## src/rtl/floo_axis_bridge_arbiter.sv

```systemverilog
// Multiplexes chimney req/rsp flits onto one AXI-Stream link (hdr MSB: 0=req, 1=rsp) using quota-based
// round-robin and per-channel far-end credits. Optional beat/stall counters: FLOO_BRIDGE_ARB_STATS_EN.

module floo_axis_bridge_arbiter_chk #(
  parameter int unsigned MaxCredits = 8,
  parameter int unsigned CntW       = 4
) (
  input  logic            clk_i,
  input  logic            rst_i,
  input  logic            i_req_credit,
  input  logic            i_req_grant,
  input  logic [CntW-1:0] i_req_credits,
  input  logic            i_rsp_credit,
  input  logic            i_rsp_grant,
  input  logic [CntW-1:0] i_rsp_credits
);
  localparam logic [CntW-1:0] CredMax = CntW'(MaxCredits);

  // A credit returned while the counter is already full means the far end freed a slot it never held.
  always @(posedge clk_i) begin
    if (!rst_i) begin
      assert (!(i_req_credit && !i_req_grant && (i_req_credits == CredMax)))
        else $warning("protocol error: req credit pulse while counter full");
      assert (!(i_rsp_credit && !i_rsp_grant && (i_rsp_credits == CredMax)))
        else $warning("protocol error: rsp credit pulse while counter full");
    end
  end
endmodule

module floo_axis_bridge_arbiter #(
  parameter int unsigned DataWidth  = 64,
  parameter int unsigned ReqQuota   = 4,
  parameter int unsigned RspQuota   = 4,
  parameter int unsigned MaxCredits = 8,
  parameter int unsigned CntW       = $clog2(MaxCredits + 1)
) (
  input  logic                 clk_i,
  input  logic                 rst_i,
  input  logic                 req_valid_i,
  output logic                 req_ready_o,
  input  logic [DataWidth-1:0] req_data_i,
  input  logic                 rsp_valid_i,
  output logic                 rsp_ready_o,
  input  logic [DataWidth-1:0] rsp_data_i,
  output logic                 axis_tvalid_o,
  input  logic                 axis_tready_i,
  output logic [DataWidth:0]   axis_tdata_o,
  input  logic                 req_credit_i,
  input  logic                 rsp_credit_i,
  output logic [CntW-1:0]      req_credits_o,
  output logic [CntW-1:0]      rsp_credits_o
`ifdef FLOO_BRIDGE_ARB_STATS_EN
  ,
  output logic [31:0]          stat_req_beats_o,
  output logic [31:0]          stat_rsp_beats_o,
  output logic [31:0]          stat_credit_stall_o
`endif
);
  localparam int unsigned MaxQuota = (ReqQuota > RspQuota) ? ReqQuota : RspQuota;
  localparam int unsigned BurstW   = $clog2(MaxQuota + 1);

  localparam logic [BurstW-1:0] ReqQuotaB = BurstW'(ReqQuota);
  localparam logic [BurstW-1:0] RspQuotaB = BurstW'(RspQuota);
  localparam logic [BurstW-1:0] BurstMax  = BurstW'(MaxQuota);
  localparam logic [CntW-1:0]   CredMax   = CntW'(MaxCredits);
  localparam logic [CntW-1:0]   CredZero  = {CntW{1'b0}};
  localparam logic              ChReq     = 1'b0;
  localparam logic              ChRsp     = 1'b1;

  logic                 r_owner;
  logic                 w_owner_nxt;
  logic [BurstW-1:0]    r_burst_cnt;
  logic [BurstW-1:0]    w_burst_nxt;
  logic [CntW-1:0]      r_req_cred;
  logic [CntW-1:0]      r_rsp_cred;
  logic                 r_tvalid;
  logic [DataWidth:0]   r_tdata;
  logic                 w_load_en;
  logic                 w_req_elig;
  logic                 w_rsp_elig;
  logic                 w_grant_vld;
  logic                 w_grant_ch;
  logic [DataWidth-1:0] w_grant_data;

  function automatic logic [CntW-1:0] f_cred_nxt(input logic [CntW-1:0] cnt,
                                                 input logic            dec,
                                                 input logic            inc);
    logic [CntW-1:0] res;
    res = cnt;
    if (dec && !inc) begin
      res = cnt - CntW'(1);
    end else if (inc && !dec && (cnt != CredMax)) begin
      res = cnt + CntW'(1);
    end else begin
      res = cnt;
    end
    return res;
  endfunction

  assign w_load_en    = !r_tvalid || axis_tready_i;
  assign w_req_elig   = req_valid_i && (r_req_cred != CredZero);
  assign w_rsp_elig   = rsp_valid_i && (r_rsp_cred != CredZero);
  assign w_grant_data = (w_grant_ch == ChRsp) ? rsp_data_i : req_data_i;

  // Grant decision: the current owner keeps the link until its quota is used while the other is eligible.
  always_comb begin
    w_grant_vld = 1'b0;
    w_grant_ch  = ChReq;
    if (rst_i || !w_load_en) begin
      w_grant_vld = 1'b0;
    end else if (w_req_elig && w_rsp_elig) begin
      w_grant_vld = 1'b1;
      if (r_owner == ChReq) begin
        w_grant_ch = (r_burst_cnt < ReqQuotaB) ? ChReq : ChRsp;
      end else begin
        w_grant_ch = (r_burst_cnt < RspQuotaB) ? ChRsp : ChReq;
      end
    end else if (w_req_elig) begin
      w_grant_vld = 1'b1;
      w_grant_ch  = ChReq;
    end else if (w_rsp_elig) begin
      w_grant_vld = 1'b1;
      w_grant_ch  = ChRsp;
    end else begin
      w_grant_vld = 1'b0;
    end
  end

  // Owner / burst-count next state; idle cycles hold both.
  always_comb begin
    w_owner_nxt = r_owner;
    w_burst_nxt = r_burst_cnt;
    if (!w_grant_vld) begin
      w_owner_nxt = r_owner;
    end else if (w_grant_ch == r_owner) begin
      w_burst_nxt = (r_burst_cnt == BurstMax) ? r_burst_cnt : r_burst_cnt + BurstW'(1);
    end else begin
      w_owner_nxt = w_grant_ch;
      w_burst_nxt = BurstW'(1);
    end
  end

  // Owner / burst-count state register.
  always_ff @(posedge clk_i) begin
    if (rst_i) begin
      r_owner     <= ChReq;
      r_burst_cnt <= {BurstW{1'b0}};
    end else begin
      r_owner     <= w_owner_nxt;
      r_burst_cnt <= w_burst_nxt;
    end
  end

  // Handshake outputs toward the chimney.
  always_comb begin
    req_ready_o = w_grant_vld && (w_grant_ch == ChReq);
    rsp_ready_o = w_grant_vld && (w_grant_ch == ChRsp);
  end

  // Credit counters: a grant consumes a far-end slot, a credit pulse returns one.
  always_ff @(posedge clk_i) begin
    if (rst_i) begin
      r_req_cred <= CredMax;
      r_rsp_cred <= CredMax;
    end else begin
      r_req_cred <= f_cred_nxt(r_req_cred, req_ready_o, req_credit_i);
      r_rsp_cred <= f_cred_nxt(r_rsp_cred, rsp_ready_o, rsp_credit_i);
    end
  end

  // Link output register; holds while the beat is pending and tready is low.
  always_ff @(posedge clk_i) begin
    if (rst_i) begin
      r_tvalid <= 1'b0;
      r_tdata  <= {(DataWidth + 1){1'b0}};
    end else if (w_load_en) begin
      r_tvalid <= w_grant_vld;
      r_tdata  <= w_grant_vld ? {w_grant_ch, w_grant_data} : r_tdata;
    end else begin
      r_tvalid <= r_tvalid;
      r_tdata  <= r_tdata;
    end
  end

  assign axis_tvalid_o = r_tvalid;
  assign axis_tdata_o  = r_tdata;
  assign req_credits_o = r_req_cred;
  assign rsp_credits_o = r_rsp_cred;

`ifdef FLOO_BRIDGE_ARB_STATS_EN
  logic [31:0] r_stat_req;
  logic [31:0] r_stat_rsp;
  logic [31:0] r_stat_stall;
  logic        w_link_hs;
  logic        w_cred_stall;

  assign w_link_hs    = r_tvalid && axis_tready_i;
  assign w_cred_stall = (req_valid_i && (r_req_cred == CredZero)) ||
                        (rsp_valid_i && (r_rsp_cred == CredZero));

  // Wrapping link statistics.
  always_ff @(posedge clk_i) begin
    if (rst_i) begin
      r_stat_req   <= 32'd0;
      r_stat_rsp   <= 32'd0;
      r_stat_stall <= 32'd0;
    end else begin
      r_stat_req   <= (w_link_hs && !r_tdata[DataWidth]) ? r_stat_req + 32'd1 : r_stat_req;
      r_stat_rsp   <= (w_link_hs &&  r_tdata[DataWidth]) ? r_stat_rsp + 32'd1 : r_stat_rsp;
      r_stat_stall <= w_cred_stall ? r_stat_stall + 32'd1 : r_stat_stall;
    end
  end

  assign stat_req_beats_o    = r_stat_req;
  assign stat_rsp_beats_o    = r_stat_rsp;
  assign stat_credit_stall_o = r_stat_stall;
`endif

  floo_axis_bridge_arbiter_chk #(
    .MaxCredits (MaxCredits),
    .CntW       (CntW)
  ) u_chk (
    .clk_i         (clk_i),
    .rst_i         (rst_i),
    .i_req_credit  (req_credit_i),
    .i_req_grant   (req_ready_o),
    .i_req_credits (r_req_cred),
    .i_rsp_credit  (rsp_credit_i),
    .i_rsp_grant   (rsp_ready_o),
    .i_rsp_credits (r_rsp_cred)
  );
endmodule

```

## config.mk

```make
export PLATFORM = asap7
export DESIGN_NAME = floo_axis_bridge_arbiter
export DESIGN_NICKNAME = d
export VERILOG_FILES = /design/src/rtl/floo_axis_bridge_arbiter.sv
export SDC_FILE = /design/constraint.sdc
export NUM_CORES = 1
export LEC_CHECK = 0
export BUFFER_PORTS_ARGS = -buffer_cell BUFx2_ASAP7_75t_R
export CAP_MARGIN = 20
export CORE_MARGIN = 1.2
export CORE_UTILIZATION = 44
export CORNER = BC
export DETAILED_ROUTE_END_ITERATION = 10
export PLACE_DENSITY = 0.81
export REMOVE_ABC_BUFFERS = 1
export SETUP_SLACK_MARGIN = 15.0
export SYNTH_ARGS = -nofsm -noshare
export SYNTH_HDL_FRONTEND = slang
export SYNTH_SLANG_ARGS = --single-unit
```

## constraint.sdc

```tcl
# times in ps, capacitances in fF
create_clock -name clk_i -period 405 [get_ports clk_i]
set_input_delay 81 -clock clk_i [delete_from_list [all_inputs] [get_ports clk_i]]
set_output_delay 81 -clock clk_i [all_outputs]
set_load 5 [all_outputs]
```

==> flow_metrics.env, run 1 <==
export IMPL_root_buffer="BUFx4"
export IMPL_post_dp_hpwl_microns=1110
export IMPL_die_height_microns=13.9
export IMPL_fp_dieArea_sq_um=194
export IMPL_core_area_sq_um=130
export IMPL_finish_instance_area_sq_um=75.1
export IMPL_ctsHoldBuffers=0
export IMPL_dieWidth_microns=13.9
export IMPL_final_layout_size_suffix_gt1_frac=0.495
export IMPL_cp_max_stage_cell="DFFHQNx1"
export IMPL_leakagePower_nw=46.1
export IMPL_timing_critical_path_buf_inv=2
export IMPL_critPathMaxStageDelay_ps=49
export IMPL_worstSkewPairLatency_ps=47
export IMPL_dp_cells=728
export IMPL_gp_congestion=0.534
export IMPL_maximum_number_of_pins_on_one_net_before_global_route_repair=71
export IMPL_antenna_cells_inserted=0
export IMPL_pre_cts_slack_ps=92.6
export IMPL_overflow=0
export IMPL_internal_power_uw=547
export IMPL_antenna_left=0
export IMPL_cell_area_synth_sq_um=58.5
export IMPL_number_of_vias_in_the_routed_layout=4992
export IMPL_required_time_of_the_worst_setup_path_ps=324
export IMPL_regToRegSetupSlack_ps=131
export IMPL_sequential_cell_area_sq_um=22.7
export IMPL_slew_viol_final=0
export IMPL_synth_seq_cells=78
export IMPL_post_cts_repair_setup_buffers=0
export IMPL_switching_share=0.314
export IMPL_hold_violations=0
export IMPL_crit_family="simple AND/OR/NAND/NOR gates"
export IMPL_drc=0
export IMPL_drt_first_iter_violations=237
export IMPL_reg_to_reg_critical_path_endpoint="r_burst_cnt[2]$_SDFFE_PP0P_"
export IMPL_ioPinCount=211
export IMPL_timing_critical_path_fanout_max=34
export IMPL_postRouteWirelength_microns=1440
export IMPL_tightestPinTransition_ps=142
export IMPL_final_cell_count_no_fill=744
export IMPL_route_detailed_vias_per_inst=6.71
export IMPL_power_frac_clock=0.240
export IMPL_max_clock_path_buffers=2
export IMPL_layout_min_cycle_time_ps=318
export IMPL_number_of_distinct_library_cell_variants_in_the_gate_level_netlist_after_synthesis=33
export IMPL_timing_final_crit_share=0.786
export IMPL_layout_nets=792
export IMPL_hold_end="r_burst_cnt[0]$_SDFFE_PP0P_"
export IMPL_post_dp_cell_area_sq_um=73.4
export IMPL_final_cell_mix="BUFx2, INVx1, DFFHQNx1, AND2x2, AND3x1"
export IMPL_path_clk_slew_ps=18
export IMPL_timing_critical_path_to_type="primary output"
export IMPL_drtPass1Iterations=4
export IMPL_final_setup_violation_count=0
export IMPL_fill_cells=682
export IMPL_report_power_total_uw=797
export IMPL_skew_ps=2.97
export IMPL_gr_usage_all_layers=0.0892
export IMPL_synth_warning_count=1
export IMPL_rr_startpoint="rsp_credits_o[2]$_SDFFE_PP0P_"
export IMPL_worst_hold_path_type="input port to flop"
export IMPL_first_global_vias=4894
export IMPL_status="complete, no violations"
export IMPL_yosysSeqAreaShare=0.389
export IMPL_path_cells="AND4x2 > OR4x1 > AO21x2 > INVx4 > BUFx2"
export IMPL_cts_sink_count=78
export IMPL_h_tree_depth=3
export IMPL_final_common_cell="BUFx2"
export IMPL_worst_endpoint_arrival_ps=237
export IMPL_fp_row_count=42
export IMPL_power_combinational_fraction=0.327
export IMPL_multi_input_comb_area_sq_um=28.4
export IMPL_tritoncts="done"
export IMPL_ff2ff_path_depth=7
export IMPL_worstHoldPathCells=2
export IMPL_numCtsBuffers=9
export IMPL_cts_resized=0
export IMPL_grt_pass1_wl_microns=2250
export IMPL_hold_start="rst_i"
export IMPL_io_buffer_count=210
export IMPL_mapped_cells=467
export IMPL_rsz0062_at_grt="no"
export IMPL_ir_worst_vdd_mv=2.85
export IMPL_achievable_frequency_mhz=3140
export IMPL_critPathKind="flop to primary output"
export IMPL_slew_headroom=0.555
export IMPL_initial_core_util=0.451
export IMPL_fin_ws_ps=86.6
export IMPL_power_share_sequential=0.432
export IMPL_p_per_area_nw_per_um2=10600
export IMPL_maxCapViolCount=0
export IMPL_critPathLaunchType="flop"
export IMPL_switchingPower_uw=250
export IMPL_wl_per_cell_microns=1.94
export IMPL_post_synth_cell_area_avg_sq_um=0.125
export IMPL_synthToLayoutAreaGrowth_pct=28.3
[layer usage]
layer  up-vias  routed length (microns)  global-route usage
M7           -                        0                   0
M6           0                        0                   0
M5           0                      116              0.0476
M4         121                      205              0.0517
M3         452                      586               0.154
M2        2458                      531               0.190
M1        1961                        -                   -
[power groups by stage]
stage	clock [mW]	sequential, mW	combinational, mW
after detailed placement	0	0.355	0.261
final	0.192	0.345	0.261
after global placement	0	0.355	0.259
after floorplan	0	0.353	0.190
after global routing	0.204	0.346	0.272
after CTS	0.194	0.345	0.262
[how the worst max path moves through the flow]
stage / startpoint / to / slack, ps / depth (start not counted)
global route: rsp_credits_o[1]$_SDFFE_PP0P_ / rsp_ready_o / 78 / 5
global placement: axis_tready_i / r_burst_cnt[2]$_SDFFE_PP0P_ / 98 / 8
detailed placement: axis_tready_i / r_burst_cnt[2]$_SDFFE_PP0P_ / 93 / 8
floorplan: axis_tready_i / req_credits_o[2]$_SDFFE_PP0P_ / -44 / 6
CTS: rsp_credits_o[2]$_SDFFE_PP0P_ / rsp_ready_o / 88 / 5
finish: rsp_credits_o[2]$_SDFFE_PP0P_ / rsp_ready_o / 87 / 5
[cell type report]
class                      count  share of cell area
timing repair buffer         216               0.211
sequential                    78               0.303
multi-input combinational    261               0.378
clock inverter                 2             0.00194
clock buffer                  14              0.0210
tap                           84              0.0326
inverter                      89              0.0524
[worst reg2reg max path, stage delays in order, from the launching register on]
cell      delay (ps)
DFFHQNx1          49
AND4x2            23
OR4x1             33
BUFx3             49
OR5x1             50
OA211x2           29
INVx1             13
OA21x2            19
[per-stage QoR]
stage               setup TNS (ps)  hold slack, ps  utilization
finish                           0            48.2        0.578
global route                     0            45.2        0.578
floorplan                    -1163            44.7            -
detailed placement               0            48.7        0.565
global placement                 0            46.3        0.565
CTS                              0            46.2        0.578
[cell usage after synthesis]
| cell type | number | share of area |
|---|---|---|
| OAI21x1 | 1 | 0.0020 |
| AO21x1 | 4 | 0.0060 |
| AO21x2 | 1 | 0.0017 |
| BUFx12f | 2 | 0.0090 |
| OR5x1 | 2 | 0.0040 |
| AOI211x1 | 2 | 0.0060 |
| OR2x2 | 2 | 0.0030 |
| NOR2x2 | 1 | 0.0025 |
| AO221x1 | 64 | 0.16 |
| OA21x2 | 7 | 0.012 |
| AOI21x1 | 2 | 0.0040 |
| INVx1 | 88 | 0.066 |
| NOR3x1 | 1 | 0.0027 |
| BUFx3 | 2 | 0.0030 |
| AND4x2 | 1 | 0.0020 |
| BUFx6f | 3 | 0.0075 |
| XNOR2x2 | 7 | 0.019 |
| DFFHQNx1 | 78 | 0.39 |
| OR4x1 | 3 | 0.0052 |
| OR3x1 | 3 | 0.0045 |
| INVx4 | 1 | 0.0015 |
| NOR2x1 | 3 | 0.0045 |
| BUFx2 | 32 | 0.040 |
| AO22x1 | 1 | 0.0022 |
| AND3x1 | 69 | 0.10 |
| NAND3x1 | 1 | 0.0027 |
| AND2x2 | 69 | 0.10 |
| NAND2x1 | 7 | 0.010 |
| AND4x1 | 2 | 0.0035 |
| FAx1 | 2 | 0.0070 |
| OA211x2 | 3 | 0.0060 |
| XNOR2x1 | 1 | 0.0030 |
| OA22x2 | 2 | 0.0050 |
[registers in the layout, summed over array words and instances (netlist names)]
register,cells
axis_tdata_o,65
req_credits_o,4
rsp_credits_o,4
r_burst_cnt,3
axis_tvalid_o,1
r_owner,1
[kinds of logic (layout without fill, tap and decap cells)]
| group | count (synthesis) | in the layout | share of synthesized area |
|---|---|---|---|
| AO/OA/AOI/OAI | 87 | 87 | 0.204 |
| XOR/XNOR | 8 | 8 | 0.0222 |
| adder cells (fa/ha/maj) | 2 | 2 | 0.00697 |
| buffers and inverters | 128 | 321 | 0.127 |
| flip-flops | 78 | 78 | 0.389 |
| AND/OR/NAND/NOR | 164 | 164 | 0.251 |
Note: power is estimated with default switching activity, not from simulation.
==> run 2: changes to the inputs <==
PLACE_DENSITY = 0.83   (was 0.81)
clock period = 270 ps   (was 405 ps; I/O delays follow)
==> flow_metrics.env, run 2 (synthesis gave the netlist of run 1 again) <==
export IMPL_status="complete, no violations"
export IMPL_fp_dieArea_sq_um=194
export IMPL_p_per_area_nw_per_um2=15400
export IMPL_first_global_vias=5046
export IMPL_final_cell_mix="BUFx2, INVx1, DFFHQNx1, AND2x2, AND3x1"
export IMPL_antenna_left=0
export IMPL_finish_instance_area_sq_um=77.8
export IMPL_rsz0062_at_grt="yes"
export IMPL_gr_usage_all_layers=0.0910
export IMPL_path_cells="AND4x1 > OR4x2 > NOR2x2 > BUFx12f > BUFx12f"
export IMPL_h_tree_depth=3
export IMPL_cts_sink_count=78
export IMPL_dieWidth_microns=13.9
export IMPL_finalCoreUtilization=0.599
export IMPL_cp_max_stage_cell="DFFHQNx1"
export IMPL_tightestPinTransition_ps=90.3
export IMPL_io_buffer_count=210
export IMPL_final_common_cell="BUFx2"
export IMPL_drc=0
export IMPL_largest_reg_flops=65
export IMPL_setup_tns_final_ps=0
export IMPL_cpMostUsedCell="BUFx12f"
export IMPL_ir_worst_vdd_mv=4.56
export IMPL_regToRegSetupSlack_ps=24
export IMPL_antenna_cells_inserted=0
export IMPL_numCtsBuffers=9
export IMPL_leakagePower_nw=49.2
export IMPL_slew_viol_final=0
export IMPL_postRouteWirelength_microns=1510
export IMPL_final_setup_violation_count=0
export IMPL_crit_family="simple AND/OR/NAND/NOR gates"
export IMPL_path_clk_slew_ps=19
export IMPL_critPathMaxStageDelay_ps=41
export IMPL_max_clock_path_buffers=2
export IMPL_route_detailed_vias_per_inst=6.71
export IMPL_worst_endpoint_arrival_ps=198
export IMPL_final_cell_count_no_fill=768
export IMPL_drt_first_iter_violations=236
export IMPL_drtPass1Iterations=6
export IMPL_achievable_frequency_mhz=3970
export IMPL_fin_hold_ws_ps=19.8
export IMPL_number_of_vias_in_the_routed_layout=5157
export IMPL_required_time_of_the_worst_setup_path_ps=216
export IMPL_tritoncts="done"
export IMPL_timing_critical_path_fanout_max=15
export IMPL_root_buffer="BUFx4"
export IMPL_timing_final_crit_share=0.932
export IMPL_gp_congestion=0.539
export IMPL_layout_min_cycle_time_ps=252
export IMPL_ctsHoldBuffers=0
export IMPL_ioPinCount=211
export IMPL_final_layout_size_suffix_gt1_frac=0.519
export IMPL_worst_hold_path_type="input port to flop"
export IMPL_timing_critical_path_buf_inv=2
export IMPL_worstSkewPairLatency_ps=47
export IMPL_critPathLaunchType="flop"
export IMPL_die_height_microns=13.9
export IMPL_fp_row_count=42
export IMPL_maximum_number_of_pins_on_one_net_before_global_route_repair=41
export IMPL_grt_pass1_wl_microns=2300
export IMPL_synthToLayoutAreaGrowth_pct=32.8
export IMPL_hold_violations=0
export IMPL_initial_core_util=0.451
export IMPL_wl_per_cell_microns=1.97
export IMPL_dp_cells=734
export IMPL_post_dp_hpwl_microns=1130
export IMPL_slew_headroom=0.718
export IMPL_hold_start="rst_i"
export IMPL_layout_nets=816
export IMPL_maxCapViolCount=0
export IMPL_worstSetupStartpoint="req_credits_o[2]$_SDFFE_PP0P_"
export IMPL_rr_startpoint="req_credits_o[2]$_SDFFE_PP0P_"
export IMPL_timing_critical_path_to_type="primary output"
export IMPL_core_area_sq_um=130
export IMPL_post_dp_cell_area_sq_um=74.1
export IMPL_overflow=0
export IMPL_critPathKind="flop to primary output"
export IMPL_fill_cells=664
export IMPL_skew_ps=3.27
[run 2: path summary, 6_finish.rpt]
| kind | cells past startpoint | endpoint |
|---|---|---|
| setup reg to reg | 10 | req_credits_o[2]$_SDFFE_PP0P_ |
| hold / removal | 2 | r_burst_cnt[0]$_SDFFE_PP0P_ |
| setup / recovery | 5 | req_ready_o |
| hold reg to reg | 1 | r_burst_cnt[0]$_SDFFE_PP0P_ |
[run 2: what timing repair did]
action | in CTS | in global routing
setup buffers | 10 | 6
endpoints found under the setup margin | 2 | 3
pin swaps | 3 | 7
resized for setup | 6 | 8
cloned | 1 | 1
[run 2: layout make-up]
class | count | area, sq um | share of cell area
Timing Repair inverter | 1 | 0.0875 | 0.00113
Sequential cell | 78 | 22.8 | 0.293
Multi-Input combinational cell | 261 | 28.5 | 0.367
Timing Repair Buffer | 239 | 18.4 | 0.237
Inverter | 89 | 3.98 | 0.0512
Tap cell | 84 | 2.45 | 0.0315
Clock inverter | 3 | 0.219 | 0.00281
Clock buffer | 13 | 1.30 | 0.0167
[run 2: metal layers]
metal | track usage | routed length [microns]
M4 | 0.0460 | 201
M7 | 0 | 0
M2 | 0.186 | 549
M5 | 0.0472 | 113
M6 | 0 | 0
M3 | 0.169 | 647
[run 2: worst reg2reg max path: cells and delay by family (launching register included)]
family / cells / stage delay [ps]
compound gates: 1 / 19
fa+ha+maj: 1 / 16
flops: 1 / 41
xor+xnor: 1 / 20
simple gates: 5 / 119
buf+inv: 2 / 26
[run 2: per-stage QoR]
stage,setup slack (ps),power (mW)
after floorplan,-170,0.814
after global placement,11.3,0.925
after detailed placement,7.51,0.931
after CTS,15.7,1.20
after global routing,11.0,1.23
final,18.4,1.20
[run 2: power breakdown]
part           total [mW]  internal [mW]  switching [mW]
registers           0.510          0.494          0.0154
clock network       0.264          0.113           0.151
logic               0.427          0.208           0.220
total                1.20          0.815           0.386
